$ cat config.mk
export PLATFORM = ihp-sg13g2
export DESIGN_NAME = fsm_ctrl_multi
export DESIGN_NICKNAME = d
export VERILOG_FILES = /design/src/rtl/fsm_ctrl_pkg.sv /design/src/rtl/fsm_ctrl_cfg_check.sv /design/src/rtl/fsm_ctrl_multi.sv
export SDC_FILE = /design/constraint.sdc
export NUM_CORES = 1
export LEC_CHECK = 0
export BUFFER_PORTS_ARGS = -buffer_cell sg13g2_buf_2
export CAP_MARGIN = 5
export CORE_AREA = 20 20 112 115
export DETAILED_ROUTE_END_ITERATION = 8
export DIE_AREA = 0 0 132 135
export PLACE_DENSITY = 0.85
export SKIP_LAST_GASP = 1
export SLEW_MARGIN = 20
export SYNTH_ARGS = -nofsm -noshare
export SYNTH_HDL_FRONTEND = slang
export SYNTH_SLANG_ARGS = --single-unit
export TNS_END_PERCENT = 100
$ cat constraint.sdc
create_clock -name clk -period 1.5 [get_ports clk]
set_clock_uncertainty 0.05 [all_clocks]
set_input_delay 0.3 -clock clk [delete_from_list [all_inputs] [get_ports clk]]
set_output_delay 0.3 -clock clk [all_outputs]
set_load 0.1 [all_outputs]
$ cat src/rtl/fsm_ctrl_pkg.sv
// fsm_ctrl_pkg
//   Shared definitions for the flow-control supervisor FSM. The package holds
//   the state encoding, the state width and a ceil-log2 helper that sizes the
//   idle dwell counter.
package fsm_ctrl_pkg;

    localparam int unsigned STATE_W = 3;

    typedef enum logic [STATE_W-1:0] {
        ST_RESET  = 3'd0,
        ST_INIT   = 3'd1,
        ST_IDLE   = 3'd2,
        ST_ACTIVE = 3'd3,
        ST_ERROR  = 3'd4
    } state_e;

    // Returns ceil(log2(v)), with a minimum of 1 so that a counter is never zero-width.
    function automatic int unsigned clog2(input int unsigned v);
        int unsigned r;
        r = 0;
        while ((64'd1 << r) < 64'(v)) begin
            r = r + 1;
        end
        return (r == 0) ? 1 : r;
    endfunction

endpackage

$ cat src/rtl/fsm_ctrl_cfg_check.sv
// fsm_ctrl_cfg_check
//   Combinational threshold validator. For each FIFO it flags a configuration
//   where the almost-empty threshold is not strictly below the almost-full
//   threshold.
//   Ports:
//     ae_i        packed almost-empty thresholds, FIFO i at [i*TH_W +: TH_W]
//     af_i        packed almost-full thresholds, same packing
//     fail_o      per-FIFO fail flag (ae >= af)
//     any_fail_o  OR of fail_o
module fsm_ctrl_cfg_check
    import fsm_ctrl_pkg::*;
#(
    parameter int unsigned NUM_FIFO = 5,
    parameter int unsigned TH_W     = 4
) (
    input  logic [NUM_FIFO*TH_W-1:0] ae_i,
    input  logic [NUM_FIFO*TH_W-1:0] af_i,
    output logic [NUM_FIFO-1:0]      fail_o,
    output logic                     any_fail_o
);

    always_comb begin
        fail_o = '0;
        for (int unsigned i = 0; i < NUM_FIFO; i++) begin
            fail_o[i] = (ae_i[i*TH_W +: TH_W] >= af_i[i*TH_W +: TH_W]);
        end
    end

    assign any_fail_o = |fail_o;

endmodule

$ cat src/rtl/fsm_ctrl_multi.sv
// fsm_ctrl_multi
//   Supervisor FSM for NUM_FIFO FIFOs. It captures and validates per-FIFO
//   thresholds during INIT, tracks IDLE/ACTIVE with an idle dwell of IDLE_CYC
//   all-empty cycles, and latches FIFO error sources in ERROR until init or
//   reset.
//   Ports:
//     clk, reset_L                  clock, asynchronous active-low reset
//     init                          level; forces INIT and threshold capture
//     umbral_ae_in / umbral_af_in   packed thresholds, FIFO i at [i*TH_W +: TH_W]
//     fifo_error, fifo_empty        per-FIFO status flags
//     umbral_ae_out / umbral_af_out registered thresholds
//     idle_out, active_out, error_out  registered state indications
//     error_src                     sticky OR of fifo_error seen in ERROR
//     cfg_err                       threshold validation failed
//     state_out                     current state encoding
module fsm_ctrl_multi
    import fsm_ctrl_pkg::*;
#(
    parameter int unsigned NUM_FIFO = 5,
    parameter int unsigned TH_W     = 4,
    parameter int unsigned IDLE_CYC = 4
) (
    input  logic                     clk,
    input  logic                     reset_L,
    input  logic                     init,
    input  logic [NUM_FIFO*TH_W-1:0] umbral_ae_in,
    input  logic [NUM_FIFO*TH_W-1:0] umbral_af_in,
    input  logic [NUM_FIFO-1:0]      fifo_error,
    input  logic [NUM_FIFO-1:0]      fifo_empty,
    output logic [NUM_FIFO*TH_W-1:0] umbral_ae_out,
    output logic [NUM_FIFO*TH_W-1:0] umbral_af_out,
    output logic                     idle_out,
    output logic                     active_out,
    output logic                     error_out,
    output logic [NUM_FIFO-1:0]      error_src,
    output logic                     cfg_err,
    output logic [STATE_W-1:0]       state_out
);

    localparam int unsigned CNT_W = clog2(IDLE_CYC + 1);
    localparam logic [CNT_W-1:0] CNT_MAX = CNT_W'(IDLE_CYC);

    state_e                     state_q, state_d;
    logic [CNT_W-1:0]           cnt_q, cnt_d, cnt_inc;
    logic [NUM_FIFO-1:0]        error_src_q, error_src_d;
    logic                       cfg_err_q, cfg_err_d;
    logic [NUM_FIFO*TH_W-1:0]   ae_q, af_q;
    logic                       idle_q, active_q, error_q;
    logic                       any_error, all_empty;
    logic                       cfg_fail;
    // Per-FIFO detail is not consumed here; kept at the boundary for debug probing.
    logic [NUM_FIFO-1:0]        cfg_fail_vec_unused;

    // Validation runs on the registered thresholds, i.e. the values captured
    // on the last edge that still had the FSM heading into INIT.
    fsm_ctrl_cfg_check #(
        .NUM_FIFO (NUM_FIFO),
        .TH_W     (TH_W)
    ) u_cfg_check (
        .ae_i       (ae_q),
        .af_i       (af_q),
        .fail_o     (cfg_fail_vec_unused),
        .any_fail_o (cfg_fail)
    );

    assign any_error = |fifo_error;
    assign all_empty = (fifo_empty == '1);
    assign cnt_inc   = (cnt_q == CNT_MAX) ? cnt_q : cnt_q + CNT_W'(1);

    always_comb begin
        state_d     = state_q;
        cnt_d       = '0;
        error_src_d = error_src_q;
        cfg_err_d   = cfg_err_q;

        if (init) begin
            state_d     = ST_INIT;
            error_src_d = '0;
            cfg_err_d   = 1'b0;
        end else begin
            case (state_q)
                ST_RESET: state_d = ST_INIT;
                ST_INIT: begin
                    if (cfg_fail) begin
                        state_d   = ST_ERROR;
                        cfg_err_d = 1'b1;
                    end else if (any_error) begin
                        state_d = ST_ERROR;
                    end else begin
                        state_d = ST_IDLE;
                    end
                end
                ST_IDLE: begin
                    if (any_error) begin
                        state_d = ST_ERROR;
                    end else if (!all_empty) begin
                        state_d = ST_ACTIVE;
                    end
                end
                ST_ACTIVE: begin
                    if (any_error) begin
                        state_d = ST_ERROR;
                    end else if (all_empty) begin
                        if (cnt_inc == CNT_MAX) begin
                            state_d = ST_IDLE;
                        end else begin
                            cnt_d = cnt_inc;
                        end
                    end
                end
                ST_ERROR: state_d = ST_ERROR;
                default:  state_d = ST_RESET;
            endcase

            // Error sources accumulate on every edge that lands in ERROR,
            // including the entry edge.
            if (state_d == ST_ERROR) begin
                error_src_d = error_src_q | fifo_error;
            end
        end
    end

    always_ff @(posedge clk or negedge reset_L) begin
        if (!reset_L) begin
            state_q     <= ST_RESET;
            cnt_q       <= '0;
            error_src_q <= '0;
            cfg_err_q   <= 1'b0;
            ae_q        <= '0;
            af_q        <= '0;
            idle_q      <= 1'b0;
            active_q    <= 1'b0;
            error_q     <= 1'b0;
        end else begin
            state_q     <= state_d;
            cnt_q       <= cnt_d;
            error_src_q <= error_src_d;
            cfg_err_q   <= cfg_err_d;
            if (state_d == ST_INIT) begin
                ae_q <= umbral_ae_in;
                af_q <= umbral_af_in;
            end
            idle_q   <= (state_d == ST_IDLE);
            active_q <= (state_d == ST_ACTIVE);
            error_q  <= (state_d == ST_ERROR);
        end
    end

    assign umbral_ae_out = ae_q;
    assign umbral_af_out = af_q;
    assign idle_out      = idle_q;
    assign active_out    = active_q;
    assign error_out     = error_q;
    assign error_src     = error_src_q;
    assign cfg_err       = cfg_err_q;
    assign state_out     = state_q;

endmodule

==> results of run 1 <==
flip-flops by register name, indices dropped and copies added, names as in the netlist:
name           count
error_src          5
state_out          2
idle_out           1
umbral_ae_out     20
active_out         1
error_out          1
cfg_err            1
cnt_q              3
umbral_af_out     20
routing by layer:
layer   share of wire  GRT usage  up-vias  wire length [um]
Metal1              -          -      987                 -
Metal2           0.52      0.173      825              4610
Metal3           0.47      0.113       28              4160
Metal4          0.012          0        0               103
Metal5              0          0        -                 0
synthesized netlist by cell type, types with 4 or more instances:
library cell,instances
nor2_1,10
nor2b_1,5
mux2_1,39
dfrbpq_1,54
a21oi_1,12
a22oi_1,7
o21ai_1,7
nand2b_1,13
inv_1,15
buf_2,4
worst max-delay path, cell delays in order (launching register included):
cell and delay (ns):
dfrbpq_1 0.20, nand2b_2 0.12, a221oi_1 0.15, a21oi_1 0.12
nor4_2 0.17, a21oi_2 0.12, a21o_1 0.14
logic make-up after synthesis:
group / count (synthesis) / synth area share
AOI/OAI and AO/OA: 32 / 0.0764
xor gates and xnor gates: 2 / 0.00669
buffers and inverters: 22 / 0.0364
DFF: 54 / 0.610
muxes: 40 / 0.168
and+or+nand+nor: 47 / 0.103
area by class of cell:
| class | instances | area share |
|---|---|---|
| Multi-Input combinational cell | 121 | 0.278 |
| Clock buffer | 9 | 0.0236 |
| Sequential cell | 54 | 0.478 |
| Clock inverter | 2 | 0.00197 |
| Inverter | 16 | 0.0180 |
| Timing Repair Buffer | 124 | 0.201 |
power groups by stage:
stage | sequential [uW] | combinational, uW | clock (uW)
finish | 2250 | 1230 | 503
detailed placement | 2280 | 1230 | 0
CTS | 2260 | 1230 | 521
global placement | 2270 | 1220 | 0
floorplan | 2900 | 310 | 0
global route | 2270 | 1280 | 570
final timing paths:
kind,start,endpoint,slack [ns],cells past startpoint
setup / recovery,umbral_ae_out[16]$_DFFE_PN0P_,error_out$_DFF_PN0_,0.33,6
hold / removal,init,error_src[1]$_DFFE_PN0P_,0.18,2
setup reg to reg,umbral_ae_out[16]$_DFFE_PN0P_,error_out$_DFF_PN0_,0.33,6
hold reg to reg,error_src[1]$_DFFE_PN0P_,error_src[1]$_DFFE_PN0P_,0.24,2
max in group asynchronous,reset_L,error_src[0]$_DFFE_PN0P_,0.76,3
min in group asynchronous,reset_L,umbral_ae_out[0]$_DFFE_PN0P_,0.23,1
through the flow:
step | instance area [sq um] | power [uW]
2_1_floorplan | 4340 | 3210
3_3_place_gp | 5390 | 3490
3_5_place_dp | 5390 | 3510
4_1_cts | 5540 | 4010
5_1_grt | 5540 | 4120
6_report | 5540 | 3980
==> flow_summary.yaml, run 1 <==
clock_network:
  htree_levels: 3
  clock_sinks: 54
  numCtsBuffers: 9
  clk_pin_slew_ns: 0.05
  cts.repair.resized: 0
  hold_buffers: 0
  post-cts-setup-buffers: 0
  clock_latency_ns: 0.23
  clk_root_buffer_cell: "buf_4"
  cts_tree: "built"
  clockBufferDepth: 2
final_layout:
  syn_to_final_growth_pct: 27.6
  fillers: 408
  fin_cells: 326
  final_common_cell: "buf_2"
  final-seq-area_sq_mm: 0.00265
  multi_input_area_sq_mm: 0.00154
  antennaDiodeCount: 0
  drive_gt1_frac: 0.390
  final_cell_mix: "buf_2 (108), dfrbpq_1 (54), mux2_1 (39)"
  fin_nets: 379
  postLayoutCoreUtil: 0.666
yosys:
  synth.distinct_cells: 30
  synth-seq-cells: 54
  synth_area_per_cell_sq_um: 22.0
  netlist_area_sq_mm: 0.00434
  synth_area_leader_cell: "dfrbpq_1"
  ys_seq_area_frac: 0.610
  synth_top_area_frac: 0.610
  synth_ff_type: "dfrbpq_1"
  ys_warn_count: 1
  synth_nets: 250
  synth_cells: 197
  ys_top_cells_by_area: "dfrbpq_1 (61%), mux2_1 (16%), nand2b_1 (2.7%)"
global_route:
  gr-total-overflow: 0
  antenna_found_initial: 0
  grt_max_degree: 9
  grt_pass1_vias: 2013
  grt_usage: 0.0694
  grt_first_pass_wirelength_um: 13400
timing:
  fanout_violations: 0
  finalWorstSetupSlack_ns: 0.331
  hold_ws_ns: 0.175
  slew_headroom: 0.911
  period_share: 0.779
  min_period_ns: 1.17
  rsz0062_at_grt: "false"
  slew_violations: 0
  setup-violations-final: 0
  fmax_mhz: 855
  fin_tns_setup_ns: 0
  hold_viol: 0
  tightestPinTransition_ns: 0.224
placed_design:
  dp.cells: 315
  place.port_buffers: 104
  dp_hpwl_um: 7480
  globalplace.congestion: 0.567
  pre_cts_slack_ns: 0.203
routing:
  dr.pass1.iters: 4
  viasPerCell: 5.64
  finalWirelength_um: 8870
  wl_per_cell_um: 27.2
  drc: 0
  ant_nets: 0
  vias: 1840
  drtIter0Drc: 78
floorplan:
  die_w_um: 132
  core_sq_mm: 0.00832
  initial_core_util: 0.522
  rows: 24
  die_h_um: 135
  die_area_sq_mm: 0.0178
  num_io_pins: 105
  tap_cells: 0
pwr:
  swShare: 0.320
  seqPwrFrac: 0.566
  clockPowerShare: 0.126
  leakage_uw: 0.210
  p_sw_uw: 1270
  cellInternalPower_uw: 2710
  vdd_ir_drop_max_mv: 4.60
  combPwrFrac: 0.308
  cellPowerDensity_mw_per_mm2: 719
setup_path:
  worst_setup_path_start_kind: "flip-flop"
  critPathArrivalTime_ns: 1.24
  crit_fanout: 4
  required_ns: 1.57
  path_class: "flip-flop to flip-flop"
  cp-end-kind: "flip-flop"
run:
  drv_cap: 0
status:
  status: "completed"
min_path:
  hp-class: "primary input to flip-flop"
(Power assumes the default switching activity.)
==> inputs of run 2 (changes only) <==
--- a/config.mk
+++ b/config.mk
@@ -5,12 +5,13 @@
 export SDC_FILE = /design/constraint.sdc
 export NUM_CORES = 1
 export LEC_CHECK = 0
+export ABC_AREA = 1
 export BUFFER_PORTS_ARGS = -buffer_cell sg13g2_buf_2
 export CAP_MARGIN = 5
-export CORE_AREA = 20 20 112 115
+export CORE_AREA = 20 20 121 124
 export DETAILED_ROUTE_END_ITERATION = 8
-export DIE_AREA = 0 0 132 135
-export PLACE_DENSITY = 0.85
+export DIE_AREA = 0 0 141 144
+export PLACE_DENSITY = 0.77
 export SKIP_LAST_GASP = 1
 export SLEW_MARGIN = 20
 export SYNTH_ARGS = -nofsm -noshare
==> constraint.sdc (replaced) <==
create_clock -name clk -period 1 [get_ports clk]
set_clock_uncertainty 0.05 [all_clocks]
set_input_delay 0.2 -clock clk [delete_from_list [all_inputs] [get_ports clk]]
set_output_delay 0.2 -clock clk [all_outputs]
set_load 0.1 [all_outputs]
==> run 2 against run 1 <==
  * Design area up 35%
  * Combinational power up 110%
  * Highest routed layer unchanged
  * Non-clock buffer count up 95
  * Count of clock-buffer cells in the layout up 3
  * Synthesized area up 3.6%
  * The flow now finishes with violations (setup timing)
  * Via count up 34%
  * Worst setup slack worse by 0.45 ns
  * Final cell count up 49%
  * Largest cell class unchanged
  * Critical path depth up 3
  * Sequential power up 53%
  * Critical endpoint is now error_src[2]$_DFFE_PN0P_
  * Synthesized cell count up 33%
  * Die area up 14%
==> flow_summary.yaml, run 2 <==
timing:
  fanout_violations: 0
  hold_viol: 0
  hold_ws_ns: 0.0733
  min_period_ns: 1.12
  rsz0062_at_grt: "true"
  setup-violations-final: 47
  slew_violations: 0
  period_share: 1.12
  tightestPinTransition_ns: 0.227
  finalWorstSetupSlack_ns: -0.115
  slew_headroom: 0.910
  fmax_mhz: 897
final_layout:
  fin_nets: 537
  final_common_cell: "buf_2"
  drive_gt1_frac: 0.546
  final_cell_mix: "buf_2 (90), buf_1 (86), nand2_2 (46)"
  syn_to_final_growth_pct: 65.9
  postLayoutCoreUtil: 0.753
  final_cell_area_sq_mm: 0.00746
  antennaDiodeCount: 0
floorplan:
  die_area_sq_mm: 0.0203
  core_sq_mm: 0.00991
  tap_cells: 0
  die_h_um: 144
  die_w_um: 141
  initial_core_util: 0.454
  num_io_pins: 105
  rows: 26
placed_design:
  globalplace.congestion: 0.537
  dp_hpwl_um: 9060
  place_area_sq_mm: 0.00638
  place.port_buffers: 104
status:
  violations: "setup timing"
  status: "complete, but fails checks"
setup_path:
  critPathArrivalTime_ns: 1.19
  cp-end-kind: "flip-flop"
  crit_fanout: 6
  path_class: "flip-flop to flip-flop"
  r2r_setup_slack_ns: -0.12
  crit_path_max_incr_delay_ns: 0.20
  path_cells: "nor2_2 -> inv_2 -> o21ai_1 -> buf_1 -> a21oi_2 -> o21ai_1 -> nand2_2 -> nand2_2 -> nand2_2"
  crit_path_frequent_cell: "nand2_2"
  required_ns: 1.07
  cpMaxStageDelayCell: "dfrbpq_2"
  worst_setup_path_start_kind: "flip-flop"
pwr:
  leakage_uw: 0.227
  vdd_ir_drop_max_mv: 10.2
  p_sw_uw: 2280
  cellPowerDensity_mw_per_mm2: 921
  swShare: 0.331
  total_power_uw: 6870
  seqPwrFrac: 0.500
  cellInternalPower_uw: 4600
  combPwrFrac: 0.376
  clockPowerShare: 0.124
global_route:
  gr-total-overflow: 0
  grt_pass1_vias: 2595
  grt_first_pass_wirelength_um: 17400
  grt_usage: 0.0764
  antenna_found_initial: 0
  grt_max_degree: 9
routing:
  wl_per_cell_um: 24.5
  vias: 2460
  metal2Wirelength_um: 7230
  ant_nets: 0
  drtIter0Drc: 115
  drc: 0
  dr_wl_metal3_um: 4410
  dr.pass1.iters: 4
  viasPerCell: 5.05
  wl_metal4_um: 290
  finalWirelength_um: 11900
yosys:
  synth-simple-area-share: 0.191
  ys_seq_area_frac: 0.588
  synth_compound_area_frac: 0.0847
  synth_cells: 262
  ys_warn_count: 1
  synth_area_leader_cell: "dfrbpq_1"
  synth_top_area_frac: 0.588
  synth_ff_type: "dfrbpq_1"
  synth-seq-cells: 54
  netlist_area_sq_mm: 0.00450
  synthMuxAreaShare: 0.0605
  synth_xor_area_frac: 0
  synth_comb_area_leader: "simple AND/OR/NAND/NOR gates"
  synth_nets: 315
  yosysMostFrequentCell: "nand2_1"
  synth.distinct_cells: 20
  ys_top_cells_by_area: "dfrbpq_1 (59%), nand2_1 (12%), o21ai_1 (6.3%)"
  synth_area_per_cell_sq_um: 17.2
  synth_common_cells: "nand2_1 (75), dfrbpq_1 (54), inv_1 (32), o21ai_1 (31), nor2_1 (20)"
clock_network:
  clock_sinks: 54
  cts_tree: "built"
  numCtsBuffers: 9
  clk_root_buffer_cell: "buf_4"
  clockBufferDepth: 2
  htree_levels: 3
  clock_latency_ns: 0.23
  hold_buffers: 0
  clk_pin_slew_ns: 0.06
min_path:
  hp-class: "primary input to flip-flop"
run:
  drv_cap: 0
run 2: layout make-up:
type,instances,area [sq um]
fillers,431,2450
multi-input cells,168,1750
clock buffers,12,152
flip-flops and latches,54,2720
repair buffers,219,2600
inverters,32,220
clock inverters,2,10.9
run 2: cells by family (layout without fill, tap and decap cells):
family                 count (synthesis)  in the layout
DFF                                   54             54
muxes                                 15             15
AOI/OAI and AO/OA                     41             41
and+or+nand+nor                      112            112
buffers and inverters                 40            265
run 2: worst max-delay path, delay by kind of cell (launching register included):
kind,cells,cell delay [ns]
AND/OR/NAND/NOR,4,0.37
buffers and inverters,2,0.16
flip-flops,1,0.20
AO/OA/AOI/OAI,3,0.23
run 2: repair_timing:
action / CTS / global route
setup buffers: 8 / 14
hold endpoints to repair: 0 / 0
resized for setup: 39 / 64
pin swaps: 4 / 21
endpoints found under the setup margin: 46 / 73
run 2: worst paths after layout:
check,from,to,depth (start not counted)
setup / recovery,state_out[0]$_DFF_PN0_,error_src[2]$_DFFE_PN0P_,9
hold / removal,umbral_ae_in[18],umbral_ae_out[18]$_DFFE_PN0P_,3
min in group asynchronous,reset_L,error_src[0]$_DFFE_PN0P_,1
setup reg to reg,state_out[0]$_DFF_PN0_,error_src[2]$_DFFE_PN0P_,9
max in group asynchronous,reset_L,umbral_ae_out[8]$_DFFE_PN0P_,3
hold reg to reg,cnt_q[0]$_DFF_PN0_,cnt_q[0]$_DFF_PN0_,1
run 2: power groups by stage:
stage	clock network, uW	registers [uW]	logic, uW
6_report	851	3440	2590
5_1_grt	941	3450	2710
4_1_cts	870	3430	2330
3_5_place_dp	0	3460	2170
3_3_place_gp	0	3450	2140
2_1_floorplan	0	4460	525
run 2: metal layers:
layer	GRT usage	share of wire
Metal5	0	0
Metal4	0	0.024
Metal3	0.105	0.37
Metal2	0.213	0.61
run 2: metrics by stage:
step           TNS, ns  setup WS (ns)  instances
6_report         -2.83         -0.115        487
5_1_grt          -4.80         -0.168        487
4_1_cts          -1.43        -0.0626        473
3_5_place_dp     -1.77         -0.153        451
3_3_place_gp    -0.852         -0.113        451
2_1_floorplan    -6.44         -0.172        262
==> inputs of run 3 (changes only) <==
--- a/config.mk
+++ b/config.mk
@@ -8,9 +8,9 @@
 export ABC_AREA = 1
 export BUFFER_PORTS_ARGS = -buffer_cell sg13g2_buf_2
 export CAP_MARGIN = 5
-export CORE_AREA = 20 20 121 124
+export CORE_AREA = 20 20 127 119
 export DETAILED_ROUTE_END_ITERATION = 8
-export DIE_AREA = 0 0 141 144
+export DIE_AREA = 0 0 147 139
 export PLACE_DENSITY = 0.77
 export SKIP_LAST_GASP = 1
 export SLEW_MARGIN = 20
==> run 3 against run 2 <==
  * The flow still finishes with violations (setup timing)
  * Sequential cell count unchanged
  * First-iteration DRC count up 12%
  * Worst setup slack worse by 0.0090 ns
  * Final cell count down 2.1%
  * Fmax down 0.80%
  * Routed wire length down 0.54%
  * Sequential power about the same
  * Non-clock buffer count down 9
  * Core utilization down 3.8 points
  * Count of clock-buffer cells in the layout down 1
  * Clock power down 2%
  * Largest cell class unchanged
  * Highest routed layer is now Metal5
==> flow_summary.yaml, run 3 (synthesis results as in run 2) <==
status:
  status: "complete, but fails checks"
  violations: "setup timing"
routing:
  drc: 0
  wl_per_cell_um: 24.9
  finalWirelength_um: 11900
  ant_nets: 0
  vias: 2475
  dr.pass1.iters: 4
  drtIter0Drc: 129
  viasPerCell: 5.19
final_layout:
  antennaDiodeCount: 0
  fin_cells: 477
  fin_nets: 528
  final_common_cell: "buf_2"
  final_cell_mix: "buf_2 (88), buf_1 (80), dfrbpq_2 (43)"
  drive_gt1_frac: 0.530
  syn_to_final_growth_pct: 60.2
clock_network:
  clk_root_buffer_cell: "buf_4"
  clock_latency_ns: 0.24
  clock_sinks: 54
  clockBufferDepth: 2
  clk_pin_slew_ns: 0.05
  hold_buffers: 0
  htree_levels: 3
  cts_tree: "built"
  numCtsBuffers: 9
placed_design:
  pre_cts_slack_ns: -0.333
  globalplace.congestion: 0.555
  place.port_buffers: 104
  dp_hpwl_um: 9190
  dp.cells: 448
floorplan:
  initial_core_util: 0.446
  die_area_sq_mm: 0.0204
  die_h_um: 139
  core_sq_mm: 0.0101
  die_w_um: 147
  tap_cells: 0
  num_io_pins: 105
  rows: 25
setup_path:
  crit_fanout: 2
  critPathArrivalTime_ns: 1.20
  worst_setup_path_start_kind: "flip-flop"
  required_ns: 1.08
  r2r_setup_slack_ns: -0.12
  cp-end-kind: "flip-flop"
  path_class: "flip-flop to flip-flop"
global_route:
  grt_most_used_layer: "Metal2"
  grt_pass1_vias: 2577
  gr-total-overflow: 0
  grt_usage: 0.0772
  grt.metal2_usage: 0.207
  metal3_usage: 0.112
  grt.metal4_usage: 0.00158
  grt_first_pass_wirelength_um: 17500
  grt_max_degree: 9
  antenna_found_initial: 0
pwr:
  vdd_ir_drop_max_mv: 27.8
  clockPowerShare: 0.124
  p_sw_uw: 2230
  swShare: 0.330
  cellInternalPower_uw: 4530
  cellPowerDensity_mw_per_mm2: 939
  leakage_uw: 0.243
  seqPwrFrac: 0.507
  combPwrFrac: 0.369
min_path:
  hp-class: "primary input to flip-flop"
timing:
  fanout_violations: 0
  slew_violations: 0
  min_period_ns: 1.12
  rsz0062_at_grt: "true"
  hold_viol: 0
  fmax_mhz: 889
  slew_headroom: 0.909
  hold_ws_ns: 0.0701
  period_share: 1.12
  setup-violations-final: 52
  tightestPinTransition_ns: 0.229
  finalWorstSetupSlack_ns: -0.124
run:
  drv_cap: 0
run 3: changes by cell type in the layout (fill, tap and decap cells not counted), moves of 3 or more:
cell and change:
buf_16 -5, inv_2 +4, nor3_2 -3, nand2_2 -5, buf_8 +5, buf_1 -6, inv_4 -3, nor3_1 +3
nand2_1 +5
run 3: layout make-up:
cell class	count	area [sq um]
Fill cell	468	2870
Sequential cell	54	2720
Timing Repair Buffer	210	2410
Multi-Input combinational cell	168	1700
Inverter	32	210
Clock buffer	11	145
Clock inverter	2	10.9
run 3: metrics by stage:
stage	TNS, ns	area (sq um)	util	total power [uW]
floorplan	-6.44	4750	-	4980
global placement	-0.544	6370	0.632	5580
detailed placement	-10.51	6380	0.633	5630
CTS	-2.84	6860	0.682	6610
global route	-6.54	7200	0.715	7000
finish	-3.51	7200	0.715	6760
run 3: critical path, cell delays in order, from the launching register on:
cell,delay [ns]
dfrbpq_2,0.20
nor2_2,0.08
inv_2,0.04
o21ai_1,0.15
buf_1,0.12
a21oi_2,0.03
o21ai_1,0.07
nand2_2,0.09
buf_2,0.10
nand2_2,0.04
nand2_2,0.04
run 3: what timing repair did:
item	CTS	global route
pin swaps	6	15
resized for setup	29	52
endpoints found under the setup margin	50	74
setup buffers	10	11
run 3: worst paths after layout:
check / startpoint / endpoint / depth (start not counted)
setup / recovery: state_out[1]$_DFF_PN0_ / error_src[3]$_DFFE_PN0P_ / 10
hold / removal: umbral_ae_in[19] / umbral_ae_out[19]$_DFFE_PN0P_ / 3
setup reg to reg: state_out[1]$_DFF_PN0_ / error_src[3]$_DFFE_PN0P_ / 10
hold reg to reg: cnt_q[0]$_DFF_PN0_ / cnt_q[0]$_DFF_PN0_ / 1
max in group asynchronous: reset_L / error_src[4]$_DFFE_PN0P_ / 3
min in group asynchronous: reset_L / cnt_q[0]$_DFF_PN0_ / 1
run 3: routing by layer:
metal / wire (um) / share of wire
Metal2: 7060 / 0.60
Metal3: 4500 / 0.38
Metal5: 12 / 0.0010
Metal4: 285 / 0.024
run 3: power groups by stage:
stage	Clock [uW]	Combinational (uW)	Sequential, uW
2_1_floorplan	0	525	4460
3_3_place_gp	0	2130	3450
3_5_place_dp	0	2170	3460
4_1_cts	860	2320	3430
5_1_grt	934	2620	3450
6_report	836	2500	3430
